===== src/rtl/arb_mux_pkg.sv =====
// Shared constants and helpers for the arbitrated channel multiplexer.
package arb_mux_pkg;

  localparam int MODE_RR    = 0;
  localparam int MODE_FIXED = 1;

  // Ceiling log2 for elaboration-time sizing; clog2(1) = 0.
  function automatic int clog2(input int n);
    int r;
    r = 0;
    for (int i = 0; i < 31; i++) begin
      if ((1 << i) < n) r = i + 1;
    end
    return r;
  endfunction

  // Width of a channel index; never narrower than one bit.
  function automatic int sel_width(input int n);
    return (clog2(n) < 1) ? 1 : clog2(n);
  endfunction

endpackage


===== src/rtl/arb_mux_rr_arbiter.sv =====
// Grant generator: rotating-priority or fixed-priority search over the
// request vector. Produces a one-hot grant and its index.
module rr_arbiter
  import arb_mux_pkg::*;
#(
  parameter int CHANNELS = 4,
  parameter int SELW     = sel_width(CHANNELS)
) (
  input  logic [CHANNELS-1:0] req_i,
  input  logic [SELW-1:0]     ptr_i,
  input  logic                mode_fixed_i,
  output logic [CHANNELS-1:0] gnt_o,
  output logic [SELW-1:0]     gnt_idx_o,
  output logic                gnt_any_o
);

  logic [SELW-1:0]       start;
  logic [2*CHANNELS-1:0] rot;
  int                    sum;

  // Rotate requests so the search always begins at bit 0, take the first
  // set bit, then map the offset back to an absolute channel index.
  always_comb begin
    start     = mode_fixed_i ? '0 : ptr_i;
    rot       = {req_i, req_i} >> start;
    gnt_any_o = 1'b0;
    sum       = 0;
    for (int k = 0; k < CHANNELS; k++) begin
      if (!gnt_any_o && rot[k]) begin
        gnt_any_o = 1'b1;
        sum       = int'(start) + k;
      end
    end
    if (sum >= CHANNELS) sum = sum - CHANNELS;
    gnt_idx_o = SELW'(sum);
    for (int j = 0; j < CHANNELS; j++) begin
      gnt_o[j] = gnt_any_o && (gnt_idx_o == SELW'(j));
    end
  end

endmodule


===== src/rtl/arb_mux.sv =====
// CHANNELS-to-1 arbitrated multiplexer with a single registered output stage.
// Handshake: a transfer happens on a rising edge where valid and ready are
// both 1; the sender holds valid/data until that edge, and ready may depend
// combinationally on valid (in_ready is a function of in_valid and the output
// register state), never the other way round.
module arb_mux
  import arb_mux_pkg::*;
#(
  parameter  int WIDTH    = 8,
  parameter  int CHANNELS = 4,
  parameter  int MODE     = MODE_RR,
  localparam int SELW     = sel_width(CHANNELS)
) (
  input  logic                      clk,
  input  logic                      reset_n,
  input  logic [CHANNELS-1:0]       in_valid,
  input  logic [CHANNELS*WIDTH-1:0] in_data,
  output logic [CHANNELS-1:0]       in_ready,
  output logic                      out_valid,
  output logic [WIDTH-1:0]          out_data,
  output logic [SELW-1:0]           out_sel,
  input  logic                      out_ready
);

  localparam logic MODE_IS_FIXED = (MODE == MODE_FIXED);

  logic                out_valid_q, out_valid_d;
  logic [WIDTH-1:0]    out_data_q,  out_data_d;
  logic [SELW-1:0]     out_sel_q,   out_sel_d;
  logic [SELW-1:0]     ptr_q,       ptr_d;

  logic                load_en;
  logic                grant_en;
  logic [CHANNELS-1:0] gnt;
  logic [SELW-1:0]     gnt_idx;
  logic                gnt_any;
  logic [SELW-1:0]     ptr_next;
  logic [WIDTH-1:0]    ch_data [CHANNELS];

  rr_arbiter #(
    .CHANNELS (CHANNELS),
    .SELW     (SELW)
  ) u_arb (
    .req_i        (in_valid),
    .ptr_i        (ptr_q),
    .mode_fixed_i (MODE_IS_FIXED),
    .gnt_o        (gnt),
    .gnt_idx_o    (gnt_idx),
    .gnt_any_o    (gnt_any)
  );

  // The output register can take a new word when empty or being drained.
  assign load_en  = ~out_valid_q | out_ready;
  // No grant is ever issued while reset is asserted.
  assign grant_en = reset_n & load_en & gnt_any;
  assign in_ready = grant_en ? gnt : '0;
  assign ptr_next = (gnt_idx == SELW'(CHANNELS - 1)) ? '0 : gnt_idx + 1'b1;

  // Unpack the flat input bus into per-channel words for indexed selection.
  always_comb begin
    for (int i = 0; i < CHANNELS; i++) begin
      ch_data[i] = in_data[i*WIDTH +: WIDTH];
    end
  end

  // Next state of the output register and the round-robin pointer.
  always_comb begin
    out_valid_d = out_valid_q;
    out_data_d  = out_data_q;
    out_sel_d   = out_sel_q;
    ptr_d       = ptr_q;
    if (load_en) begin
      if (gnt_any) begin
        out_valid_d = 1'b1;
        out_data_d  = ch_data[gnt_idx];
        out_sel_d   = gnt_idx;
        if (!MODE_IS_FIXED) ptr_d = ptr_next;
      end else begin
        out_valid_d = 1'b0;
      end
    end
  end

  // State registers with synchronous active-low reset.
  always_ff @(posedge clk) begin
    if (!reset_n) begin
      out_valid_q <= 1'b0;
      out_data_q  <= '0;
      out_sel_q   <= '0;
      ptr_q       <= '0;
    end else begin
      out_valid_q <= out_valid_d;
      out_data_q  <= out_data_d;
      out_sel_q   <= out_sel_d;
      ptr_q       <= ptr_d;
    end
  end

  assign out_valid = out_valid_q;
  assign out_data  = out_data_q;
  assign out_sel   = out_sel_q;

endmodule


===== config.mk =====
export PLATFORM = asap7
export DESIGN_NAME = arb_mux
export DESIGN_NICKNAME = d
export VERILOG_FILES = /design/src/rtl/arb_mux_pkg.sv /design/src/rtl/arb_mux_rr_arbiter.sv /design/src/rtl/arb_mux.sv
export SDC_FILE = /design/constraint.sdc
export NUM_CORES = 1
export LEC_CHECK = 0
export CAP_MARGIN = 40
export CORE_MARGIN = 0.75
export CORE_UTILIZATION = 29
export CORNER = TC
export CTS_CLUSTER_DIAMETER = 8
export CTS_CLUSTER_SIZE = 25
export DETAILED_ROUTE_END_ITERATION = 12
export DONT_BUFFER_PORTS = 1
export GPL_ROUTABILITY_DRIVEN = 0
export PLACE_DENSITY = 0.55
export SLEW_MARGIN = 25
export SYNTH_ARGS = -nofsm -noshare
export SYNTH_HDL_FRONTEND = slang
export SYNTH_SLANG_ARGS = --single-unit

===== constraint.sdc =====
# times in ps, capacitances in fF
create_clock -name clk -period 230 [get_ports clk]
set_input_delay 11.5 -clock clk [delete_from_list [all_inputs] [get_ports clk]]
set_output_delay 11.5 -clock clk [all_outputs]
set_load 2 [all_outputs]

Word-level counts from Yosys, hierarchy flattened:

Index checks and enable logic that the tools add are counted.

* add/subtract/negate cells: 5
* multiply operators: 0
* divide/modulo/power cells: 0
* $lt $le $gt $ge: 2
* equality and inequality tests: 3
* shifts and indexed selects: 1
* mux-type cells: 15
* bitwise operators: 5
* reductions and logical operators: 12

Operators by type and width (count)
* 32-bit 2-to-1 mux: 3
* 32-bit by 4-bit greater-or-equal comparator with 1-bit output (second input constant): 1
* 8-bit binary-select mux with 2-bit select: 1
* 8-bit 2-to-1 mux: 2
* 8-bit by 2-bit right shift with 4-bit output: 1
* 1-bit logical AND: 7
* 2-bit by 2-bit adder with 3-bit output (second input constant): 2
* 2-bit 2-to-1 mux: 3
* 1-bit 2-to-1 mux: 5
* 2-bit == test (second input constant): 2
* 4-bit 2-to-1 mux: 1
* 2-bit by 1-bit adder with 3-bit output (second input constant): 1
* 3-bit greater-or-equal comparator (second input constant): 1
* 1-bit zero test: 3
* 2-bit inverter with 3-bit output: 1
* 2-bit by 1-bit adder with 2-bit output (second input constant): 1
* 1-bit AND: 2
* 2-bit by 1-bit == test with 1-bit output (second input constant): 1
* 2-bit zero test: 1
* 2-bit AND reduction: 1
* 2-bit by 1-bit subtractor with 2-bit output (second input constant): 1
* 1-bit inverter: 1
* 1-bit bitwise OR: 1

* register bits: 13
* bits in latches: 0
* bits in writable memories: 0
* bits in read-only memories: 0
* input port bits: 39
* memories kept: 0

Longest topological paths before layout:

Gate-level depths: netlist (run 1).

* depth in word-level cells: 17
* mapped depth: 7
* mapped depth without buffers: 6

By module:

A second synthesis (run 1) with hierarchy kept.

* cell total of the unflattened synthesis: 142
* area, all modules: 17.977 um2

Modules (own cells, without submodules)
* arb_mux: instances 1, cells an instance 101, area an instance 13.982 um2
* rr_arbiter: instances 1, cells an instance 41, area an instance 3.995 um2

Least setup slack after synthesis (run 1):

Ideal clock, no wire load.

* kind: register to register
* from: register ptr_q[0]
* to: register out_data_q[0], in the netlist out_data[0]
* setup time: 20.4 ps
* arrival time: 229.4 ps
* data required time: 209.6 ps
* path slack: -19.8 ps
* cell stages (with the launch flop): 8
* path through: DFFHQNx1 NAND2x1 OA211x2 OAI22x1 BUFx6f AND2x2 AO21x1 AO221x1

* word-level cells in the longest chain between the ends: 17
* elaborated cells on any way between the ends: 26

RTL lines
* start: declaration: line arb_mux.sv:30 `logic [SELW-1:0] ptr_q, ptr_d;`
* start signal: assignment: line arb_mux.sv:95 `ptr_q <= ptr_d;`
* 8-bit by 2-bit right shift with 4-bit output: line arb_mux_rr_arbiter.sv:25 `rot = {req_i, req_i} >> start;`
* 1-bit 2-to-1 mux: line arb_mux_rr_arbiter.sv:29 `if (!gnt_any_o && rot[k]) begin`
* 1-bit zero test: line arb_mux_rr_arbiter.sv:29
* 1-bit logical AND: line arb_mux_rr_arbiter.sv:29
* 1-bit 2-to-1 mux: line arb_mux_rr_arbiter.sv:29
* 1-bit zero test: line arb_mux_rr_arbiter.sv:29
* 1-bit logical AND: line arb_mux_rr_arbiter.sv:29
* 1-bit 2-to-1 mux: line arb_mux_rr_arbiter.sv:29
* 1-bit zero test: line arb_mux_rr_arbiter.sv:29
* 1-bit logical AND: line arb_mux_rr_arbiter.sv:29
* 32-bit 2-to-1 mux: line arb_mux_rr_arbiter.sv:29
* 32-bit by 4-bit greater-or-equal comparator with 1-bit output / 2-bit by 1-bit subtractor with 2-bit output (equally long branches): line arb_mux_rr_arbiter.sv:34 `if (sum >= CHANNELS) sum = sum - CHANNELS;`
* 2-bit 2-to-1 mux: line arb_mux_rr_arbiter.sv:34
* 2-bit inverter with 3-bit output (not written as such): line arb_mux.sv:75 `out_data_d = ch_data[gnt_idx];`
* 8-bit binary-select mux with 2-bit select: line arb_mux.sv:75
* 8-bit 2-to-1 mux (not written as such) (2 in a row): line arb_mux.sv:75
* end signal: assignment: line arb_mux.sv:93 `out_data_q <= out_data_d;`
* end: declaration: line arb_mux.sv:28 `logic [WIDTH-1:0] out_data_q, out_data_d;`

Parallel ways exist; a longest one is shown, timed or not. The select of a mux whose other input is x is not followed.
A chain may end at the register's enable or synchronous reset.

Worst setup path after layout (run 1):

* from: register ptr_q[0]
* to: output in_ready[1]

* word-level cells in the longest chain between the ends: 16
* elaborated cells on any way between the ends: 25

RTL lines
* 8-bit by 2-bit right shift with 4-bit output: line arb_mux_rr_arbiter.sv:25
* 1-bit 2-to-1 mux: line arb_mux_rr_arbiter.sv:29
* 1-bit zero test: line arb_mux_rr_arbiter.sv:29
* 1-bit logical AND: line arb_mux_rr_arbiter.sv:29
* 1-bit 2-to-1 mux: line arb_mux_rr_arbiter.sv:29
* 1-bit zero test: line arb_mux_rr_arbiter.sv:29
* 1-bit logical AND: line arb_mux_rr_arbiter.sv:29
* 1-bit 2-to-1 mux: line arb_mux_rr_arbiter.sv:29
* 1-bit zero test: line arb_mux_rr_arbiter.sv:29
* 1-bit logical AND: line arb_mux_rr_arbiter.sv:29
* 32-bit 2-to-1 mux: line arb_mux_rr_arbiter.sv:29
* 32-bit by 4-bit greater-or-equal comparator with 1-bit output / 2-bit by 1-bit subtractor with 2-bit output (equally long branches): line arb_mux_rr_arbiter.sv:34
* 2-bit 2-to-1 mux: line arb_mux_rr_arbiter.sv:34
* 2-bit by 1-bit == test with 1-bit output: line arb_mux_rr_arbiter.sv:37 `gnt_o[j] = gnt_any_o && (gnt_idx_o == SELW'(j));`
* 1-bit logical AND: line arb_mux_rr_arbiter.sv:37
* 4-bit 2-to-1 mux (*): line arb_mux.sv:56 `assign in_ready = grant_en ? gnt : '0;`
* end: declaration: line arb_mux.sv:18 `output logic [CHANNELS-1:0] in_ready,`

Every way passes the cells marked *; elsewhere a longest branch is shown, timed or not.

==> results of run 1 <==
metal layers:
layer | up-vias | track usage, % | share of wire, %
M7 | - | 0 | 0
M6 | 0 | 0 | 0
M5 | 0 | 3.005 | 8.5
M4 | 40 | 2.170 | 8.2
M3 | 99 | 13.96 | 49
M2 | 619 | 12.05 | 34
M1 | 468 | - | -
worst max-delay path: cells and delay by family, from the launching register on:
kind                   cells  cell delay [ps]
DFF                        1               68
and+or+nand+nor            1               26
buffers and inverters      3               60
AOI/OAI and AO/OA          2               53
power breakdown:
| part | internal [uW] | switching, uW |
|---|---|---|
| clock network | 17.7 | 24.3 |
| logic | 60.8 | 48.3 |
| registers | 80.7 | 3.85 |
cell type report:
cell class	instances	area (sq um)	share of cell area [%]
Tap cell	48	1.400	7.643
Multi-Input combinational cell	75	8.646	47.21
Inverter	15	0.6853	3.742
Sequential cell	13	3.791	20.70
Timing Repair Buffer	40	3.499	19.11
Clock buffer	4	0.2916	1.592
final timing paths:
path | startpoint | to | slack, ps
hold reg to reg | out_sel[1]$_SDFFE_PN0P_ | out_sel[1]$_SDFFE_PN0P_ | 83
setup / recovery | ptr_q[0]$_SDFFE_PN0P_ | in_ready[1] | -34
hold / removal | out_ready | ptr_q[1]$_SDFFE_PN0P_ | 7
setup reg to reg | ptr_q[0]$_SDFFE_PN0P_ | out_data[5]$_SDFFE_PN0P_ | -24
synth_stat cells:
library cell	instances	area, sq um
AND2x2	17	1.487
INVx1	14	0.6124
DFFHQNx1	13	3.791
AND3x1	12	1.050
AO21x1	9	0.7873
AO221x1	7	1.021
AO22x1	7	0.9185
OA211x2	5	0.5832
BUFx2	4	0.2916
NAND2x1	3	0.2624
OA21x2	3	0.3062
NOR2x1	2	0.1750
OA22x2	2	0.2916
OR4x1	2	0.2041
AOI21x1	1	0.1166
AOI221x1	1	0.2041
BUFx6f	1	0.1458
INVx2	1	0.05832
OAI21x1	1	0.1166
OAI22x1	1	0.1458
OR3x1	1	0.08748
OR4x2	1	0.1166
registers in the layout, indices dropped and copies added, names as in the netlist:
register,flops
out_data,8
out_sel,2
out_valid,1
ptr_q,2
cell families (layout without fill, tap and decap cells):
family	Yosys count	after routing	share of synthesized area [%]
simple gates	38	38	26.48
compound gates	37	37	35.16
buf+inv	20	59	8.676
flops	13	13	29.68
metrics by stage:
step / power, uW / std cells / instance area [sq um]
after floorplan: 154.3 / 108 / 12.77
after global placement: 167.3 / 161 / 14.67
after detailed placement: 168.2 / 161 / 14.67
after CTS: 222.1 / 191 / 17.26
after global routing: 242.4 / 195 / 18.31
final: 235.7 / 195 / 18.31
repair_timing:
item                                    CTS  global route
pin swaps                                 3            11
endpoints found under the hold margin    13             0
gates resized for setup                   9            14
setup buffers                             2             3
endpoints found under the setup margin   13            13
hold buffers                             24             0
cloned                                    0             1
==> impl_metrics.py, run 1 <==
metrics = {
    "clock_network": {
        "clkTransAtPathRegs_ps": 27,
        "cts_inserted_buffers": 3,
        "clock_latency_ps": 43,
        "cts_root_buf": "BUFx2",
        "cts_tree": "built",
        "cts.sinks": 13,
        "clock_path_buffers": 2,
        "cts_htree_levels": 1,
    },
    "placement": {
        "dp_hpwl_microns": 262.4,
        "io_buffer_count": 0,
        "place_ws_ps": -15.16,
    },
    "final_layout": {
        "syn2layout_area_growth_pct": 43.38,
        "final_util_pct": 42.90,
        "final_nets": 187,
        "num-fill-cells": 206,
        "diodes": 0,
        "final_cell_mix": "28 x BUFx2, 13 x INVx1, 13 x DFFHQNx1",
        "final_common_cell": "BUFx2",
        "final_layout_size_suffix_gt1_share_pct": 53.06,
    },
    "setup_path": {
        "reg2reg_depth": 7,
        "path_class": "register to output port",
        "cpPeakStageDelay_ps": 68,
        "cp-end-kind": "output port",
        "cp-start-kind": "register",
        "crit_required_ps": 219,
        "critical_path_arrival_ps": 252,
        "crit_chain": "BUFx3 -> AO21x1 -> OA22x2 -> INVx2 -> BUFx6f -> AND3x4",
        "slowest_stage": "DFFHQNx1",
        "critPathMaxFanout": 5,
    },
    "timing": {
        "slew_violations": 0,
        "tightest_slew_ps": 47.06,
        "setup_ws_ps": -33.60,
        "fmaxAchievable_ghz": 3.794,
        "finalClockSkew_ps": 2.671,
        "rsz0062_at_grt": "yes",
        "min_period_over_period_pct": 114.6,
        "slew-limit-headroom_pct": 85.29,
        "min_period_ps": 263.6,
        "setup_viol": 14,
        "hold_violations": 0,
        "tns_ps": -304.0,
        "final.hold.worst_slack_ps": 6.688,
    },
    "detailed_routing": {
        "antenna_left": 0,
        "routed_wl_microns": 366,
        "first_iter_violations": 15,
        "dr.pass1.iters": 4,
        "routed-wl-m3_microns": 178,
        "dr_wl_m4_microns": 30,
        "wire_per_inst_microns": 1.877,
        "drt-m2-wl_microns": 125,
        "via_per_inst": 6.287,
        "drc": 0,
        "num_vias": 1226,
    },
    "die": {
        "num_rows": 24,
        "die_area_sq_um": 66.19,
        "die_w_microns": 8.136,
        "die_h_microns": 8.136,
        "ios": 54,
        "coreArea_sq_um": 42.69,
        "start_util_pct": 29.92,
    },
    "synthesis": {
        "synth-seq-cells": 13,
        "syn_inst": 108,
        "synthesis.area_sq_um": 12.77,
        "avgSynthCellArea_sq_um": 0.1183,
        "seq_area_frac_synth_pct": 29.68,
        "synth_nets": 147,
        "yosysWarnings": 1,
        "yosysUniqueCellTypes": 22,
    },
    "run_status": {
        "status": "finished with violations",
        "violations": "setup timing",
    },
    "pwr": {
        "p_leak_uw": 0.01527,
        "p_per_area_nw_per_um2": 12870,
        "peakVddDrop_uv": 1932,
    },
    "worst_hold_path": {
        "hold_path_class": "primary input to register",
        "holdPathStages": 2,
    },
    "grt": {
        "grt_use_total_pct": 6.456,
        "grt_overflow": 0,
        "grt_max_degree": 15,
        "grt_pass1_wl_microns": 546,
        "grt_pass1_vias": 1253,
    },
    "job": {
        "max_cap_violations": 0,
    },
}
(Power assumes the default switching activity.)
==> run 2, diff against run 1 <==
Settings changed: PLACE_DENSITY 0.55 to 0.54.
Clock period 230 ps to 270 ps, I/O delays scaled along.
==> run 2 against run 1 <==
Effect of this change:
- the flow now finishes without violations
- global-route usage fell by 0.32 points
- sequential share of layout area rose by 2.5 points
- sequential power fell by 15%
- hold slack got worse by 4.9 ps
- design area fell by 11%
- wire length fell by 12%
- clock skew fell by 0.29 ps
- core utilization fell by 4.6 points
- critical path depth did not move
- flip-flop and latch count did not move
- count of clock-buffer cells in the layout did not move
==> impl_metrics.py, run 2 (same netlist as run 1, synthesis figures left out) <==
metrics = {
    "placement": {
        "dp_cells": 154,
        "place_ws_ps": 7.380,
        "dp_hpwl_microns": 249.8,
        "placed_area_sq_um": 14.00,
        "io_buffer_count": 0,
    },
    "setup_path": {
        "rrSetupSlack_ps": 7,
        "cp-end-kind": "output port",
        "critPathMaxFanout": 8,
        "cp-start-kind": "register",
        "path_class": "register to output port",
        "critical_path_arrival_ps": 250,
        "crit_required_ps": 257,
        "reg2reg_depth": 7,
    },
    "detailed_routing": {
        "antenna_left": 0,
        "via_per_inst": 6.224,
        "routed_wl_microns": 323,
        "drc": 0,
        "wire_per_inst_microns": 1.765,
        "dr.pass1.iters": 3,
        "first_iter_violations": 33,
        "num_vias": 1139,
    },
    "clock_network": {
        "cts_htree_levels": 1,
        "cts_inserted_buffers": 3,
        "cts_tree": "built",
        "clkTransAtPathRegs_ps": 25,
        "clock_latency_ps": 41,
        "clock_path_buffers": 2,
        "cts_root_buf": "BUFx2",
        "cts.sinks": 13,
    },
    "pwr": {
        "power_uw": 179.5,
        "p_leak_uw": 0.01262,
        "peakVddDrop_uv": 1714,
        "p_per_area_nw_per_um2": 10980,
    },
    "timing": {
        "min_period_ps": 263.3,
        "slew-limit-headroom_pct": 65.55,
        "setup_viol": 0,
        "min_period_over_period_pct": 97.51,
        "fmaxAchievable_ghz": 3.798,
        "rsz0062_at_grt": "yes",
        "slew_violations": 0,
        "hold_violations": 0,
        "tightest_slew_ps": 110.2,
        "finalClockSkew_ps": 2.380,
        "setup_ws_ps": 6.732,
    },
    "die": {
        "ios": 54,
        "die_h_microns": 8.136,
        "coreArea_sq_um": 42.69,
        "die_w_microns": 8.136,
        "die_area_sq_um": 66.19,
        "start_util_pct": 29.92,
        "num_rows": 24,
    },
    "worst_hold_path": {
        "holdPathStages": 2,
        "hold_path_class": "primary input to register",
    },
    "final_layout": {
        "stdcell_count": 183,
        "final_cell_mix": "26 x BUFx2, 17 x AND2x2, 13 x DFFHQNx1",
        "syn2layout_area_growth_pct": 27.97,
        "diodes": 0,
        "finalInstanceArea_sq_um": 16.34,
        "final_layout_size_suffix_gt1_share_pct": 48.89,
        "largest_reg_flops": 8,
        "final_util_pct": 38.29,
        "final_nets": 175,
        "final_common_cell": "BUFx2",
    },
    "run_status": {
        "status": "finished, final reports clean",
    },
    "job": {
        "max_cap_violations": 0,
    },
    "grt": {
        "grt_max_degree": 16,
        "grt_overflow": 0,
        "grt_pass1_wl_microns": 521,
        "grt_pass1_vias": 1211,
        "grt_use_total_pct": 6.131,
    },
}
==> run 2: changes by cell type in the layout (fill, tap and decap cells not counted) <==
| cell | delta |
|---|---|
| AND3x4 | -3 |
| INVx1 | -1 |
| BUFx3 | -6 |
| AND2x2 | +7 |
| AND3x1 | +1 |
| AND3x2 | +2 |
| BUFx6f | -4 |
| AND2x4 | -7 |
| INVx2 | +1 |
| BUFx2 | -2 |
==> run 2: worst paths after layout <==
kind | from | end
worst max-delay path | ptr_q[0]$_SDFFE_PN0P_ | in_ready[1]
worst min-delay path | in_data[8] | out_data[0]$_SDFFE_PN0P_
worst max register to register | ptr_q[0]$_SDFFE_PN0P_ | out_data[5]$_SDFFE_PN0P_
worst min register to register | out_sel[1]$_SDFFE_PN0P_ | out_sel[1]$_SDFFE_PN0P_
==> run 2: what timing repair did <==
action,CTS,global route
setup buffers,1,2
hold buffers,22,0
resized for setup,2,7
endpoints found under the hold margin,13,0
pin swaps,0,2
setup endpoints to repair,3,4
==> run 2: final cells by class <==
cell class              instances  area, sq um
clock buffers                   4       0.2916
fillers                       226        26.35
well taps                      48        1.400
multi-input cells              75        7.917
inverters                      15       0.6998
repair buffers                 28        2.245
flip-flops and latches         13        3.791
==> run 2: critical path: stages (launching register included) <==
cell      delay, ps
DFFHQNx1         69
BUFx3            25
BUFx3            16
AOI21x1           9
OA22x2           37
INVx2            17
AND3x2           33
==> run 2: metrics by stage <==
step	setup TNS (ps)	hold WS, ps
2_1_floorplan	0	30.50
3_3_place_gp	0	18.50
3_5_place_dp	0	18.08
4_1_cts	0	0.03608
5_1_grt	-3.826	0.2792
6_report	0	1.814
==> run 2: routing by layer <==
metal	vias up	part of all wire, %	track usage (%)	routed length, microns
M7	-	0	0	0
M6	0	0	0	0
M5	0	12	4.115	40
M4	40	8.4	2.604	27
M3	81	45	12.08	146
M2	574	33	11.26	108
M1	444	-	-	-
==> run 2: report_power, final <==
| part | switching (uW) | total (uW) | internal (uW) | leakage [uW] |
|---|---|---|---|---|
| Clock | 18.8 | 33.9 | 15.1 | 0.000273 |
| Sequential | 3.46 | 72.2 | 68.8 | 0.00295 |
| Combinational | 35.8 | 73.4 | 37.6 | 0.00940 |
==> run 3, diff against run 2 <==
Settings changed: CTS_CLUSTER_SIZE 25 to 24, SKIP_LAST_GASP set to 1.
Clock period 270 ps to 260 ps, I/O delays scaled along.
==> run 3 against run 2 <==
Effect of this change:
- the run now ends with setup timing unresolved
- sequential share of layout area fell by 1.7 points
- wire length rose by 8.0%
- critical path depth shrank 1
- flip-flop and latch count unchanged
- sequential power grew 4.0%
- design area increased by 7.9%
- count of clock-buffer cells in the layout unchanged
- power increased by 12%
- worst setup slack worse by 6.7 ps
- final cell count rose by 6.0%
- clock power is 7.4% higher
- critical endpoint is now in_ready[0]
- highest routed layer unchanged
==> impl_metrics.py, run 3 (same netlist as run 1, synthesis figures left out) <==
metrics = {
    "detailed_routing": {
        "first_iter_violations": 45,
        "antenna_left": 0,
        "routed_wl_microns": 349,
        "wire_per_inst_microns": 1.799,
        "num_vias": 1185,
        "via_per_inst": 6.108,
        "dr.pass1.iters": 3,
        "drc": 0,
    },
    "final_layout": {
        "stdcell_count": 194,
        "largest_reg_flops": 8,
        "final_nets": 186,
        "final_common_cell": "BUFx2",
        "diodes": 0,
        "final_layout_size_suffix_gt1_share_pct": 52.74,
        "syn2layout_area_growth_pct": 38.13,
        "final_cell_mix": "29 x BUFx2, 16 x AND2x2, 13 x INVx1, 13 x DFFHQNx1, 10 x BUFx3",
    },
    "worst_hold_path": {
        "hold_path_class": "primary input to register",
    },
    "setup_path": {
        "cp-start-kind": "register",
        "cp-end-kind": "output port",
        "critPathMaxFanout": 6,
        "path_class": "register to output port",
        "crit_chain": "NAND2x1 -> OA211x2 -> OAI22x1 -> BUFx6f -> AND3x4",
        "critical_path_arrival_ps": 247,
        "cpPeakStageDelay_ps": 71,
        "critPathBufInv": 1,
        "rrSetupSlack_ps": 2,
        "slowest_stage": "DFFHQNx1",
        "cp_top_family": "flip-flops",
        "crit_required_ps": 247,
    },
    "die": {
        "coreArea_sq_um": 42.69,
        "die_area_sq_um": 66.19,
        "die_h_microns": 8.136,
        "start_util_pct": 29.92,
        "die_w_microns": 8.136,
        "num_rows": 24,
        "ios": 54,
    },
    "grt": {
        "grt_max_degree": 14,
        "grt_pass1_vias": 1278,
        "grt_pass1_wl_microns": 554,
        "grt_overflow": 0,
        "grt_use_total_pct": 6.621,
    },
    "clock_network": {
        "clock_latency_ps": 43,
        "clkTransAtPathRegs_ps": 26,
        "cts_root_buf": "BUFx2",
        "cts_htree_levels": 1,
        "clock_path_buffers": 2,
        "cts.sinks": 13,
        "cts_tree": "built",
        "cts_inserted_buffers": 3,
    },
    "timing": {
        "fmaxAchievable_ghz": 3.846,
        "slew_violations": 0,
        "tightest_slew_ps": 67.29,
        "min_period_over_period_pct": 100.0,
        "setup_ws_ps": -0.006189,
        "hold_violations": 0,
        "rsz0062_at_grt": "yes",
        "finalClockSkew_ps": 2.910,
        "setup_viol": 1,
        "min_period_ps": 260.0,
        "tns_ps": -0.006189,
        "slew-limit-headroom_pct": 78.97,
    },
    "pwr": {
        "p_per_area_nw_per_um2": 11370,
        "p_clk_share_pct": 18.1,
        "peakVddDrop_uv": 1921,
        "p_switching_uw": 64.74,
        "p_int_uw": 135.9,
        "p_seq_share_pct": 37.4,
        "p_sw_share_pct": 32.26,
        "p_leak_uw": 0.01426,
        "combPwrFrac_pct": 44.4,
    },
    "job": {
        "max_cap_violations": 0,
    },
    "run_status": {
        "status": "finished with violations",
        "violations": "setup timing",
    },
    "placement": {
        "dp_hpwl_microns": 255.9,
        "io_buffer_count": 0,
        "dp_cells": 158,
    },
}
[run 3: what timing repair did]
item	in CTS	in global routing
gates cloned	1	0
hold buffers	24	0
endpoints found under the setup margin	4	10
gates resized for setup	7	7
pin swaps	4	6
hold endpoints to repair	13	0
setup buffers	4	3
[run 3: final timing paths]
check	cells after the start	to	from
max	5	in_ready[0]	ptr_q[0]$_SDFFE_PN0P_
min reg2reg	2	out_sel[1]$_SDFFE_PN0P_	out_sel[1]$_SDFFE_PN0P_
min	3	out_data[7]$_SDFFE_PN0P_	in_data[31]
max reg2reg	7	out_data[7]$_SDFFE_PN0P_	ptr_q[0]$_SDFFE_PN0P_
[run 3: layout make-up]
class / count / area, sq um
multi-input cells: 75 / 8.194
inverters: 15 / 0.6853
well taps: 48 / 1.400
repair buffers: 39 / 3.281
clock buffers: 4 / 0.2916
flip-flops and latches: 13 / 3.791
fillers: 221 / 25.05
[run 3: worst min-delay path: cells and delay by family]
| kind | cells | cell delay [ps] |
|---|---|---|
| AOI/OAI and AO/OA | 2 | 40 |
| buffers and inverters | 1 | 14 |
[run 3: power groups by stage]
stage	Sequential, uW	Clock [uW]	Combinational (uW)
3_3_place_gp	77.5	0	67.2
6_report	75.1	36.4	89.1
3_5_place_dp	77.6	0	67.9
2_1_floorplan	77.3	0	59.2
4_1_cts	75.2	37.0	83.2
5_1_grt	75.6	39.0	93.5
[run 3: per-layer routing]
| layer | vias up | GRT usage (%) | wire length (microns) |
|---|---|---|---|
| M7 | - | 0 | 0 |
| M6 | 0 | 0 | 0 |
| M3 | 90 | 13.67 | 165 |
| M5 | 0 | 4.507 | 41 |
| M4 | 42 | 2.542 | 34 |
| M1 | 466 | - | - |
| M2 | 587 | 11.61 | 108 |
[run 3: through the flow]
stage	hold slack, ps	instance area [sq um]	setup slack [ps]	total power [uW]	utilization (%)
2_1_floorplan	30.00	12.77	10.20	136.5	-
3_3_place_gp	17.92	14.35	6.271	144.7	33.61
3_5_place_dp	17.71	14.35	1.605	145.5	33.61
4_1_cts	8.428	17.03	-1.832	195.5	39.89
5_1_grt	7.842	17.64	-7.785	208.0	41.33
6_report	9.057	17.64	-0.006189	200.6	41.33
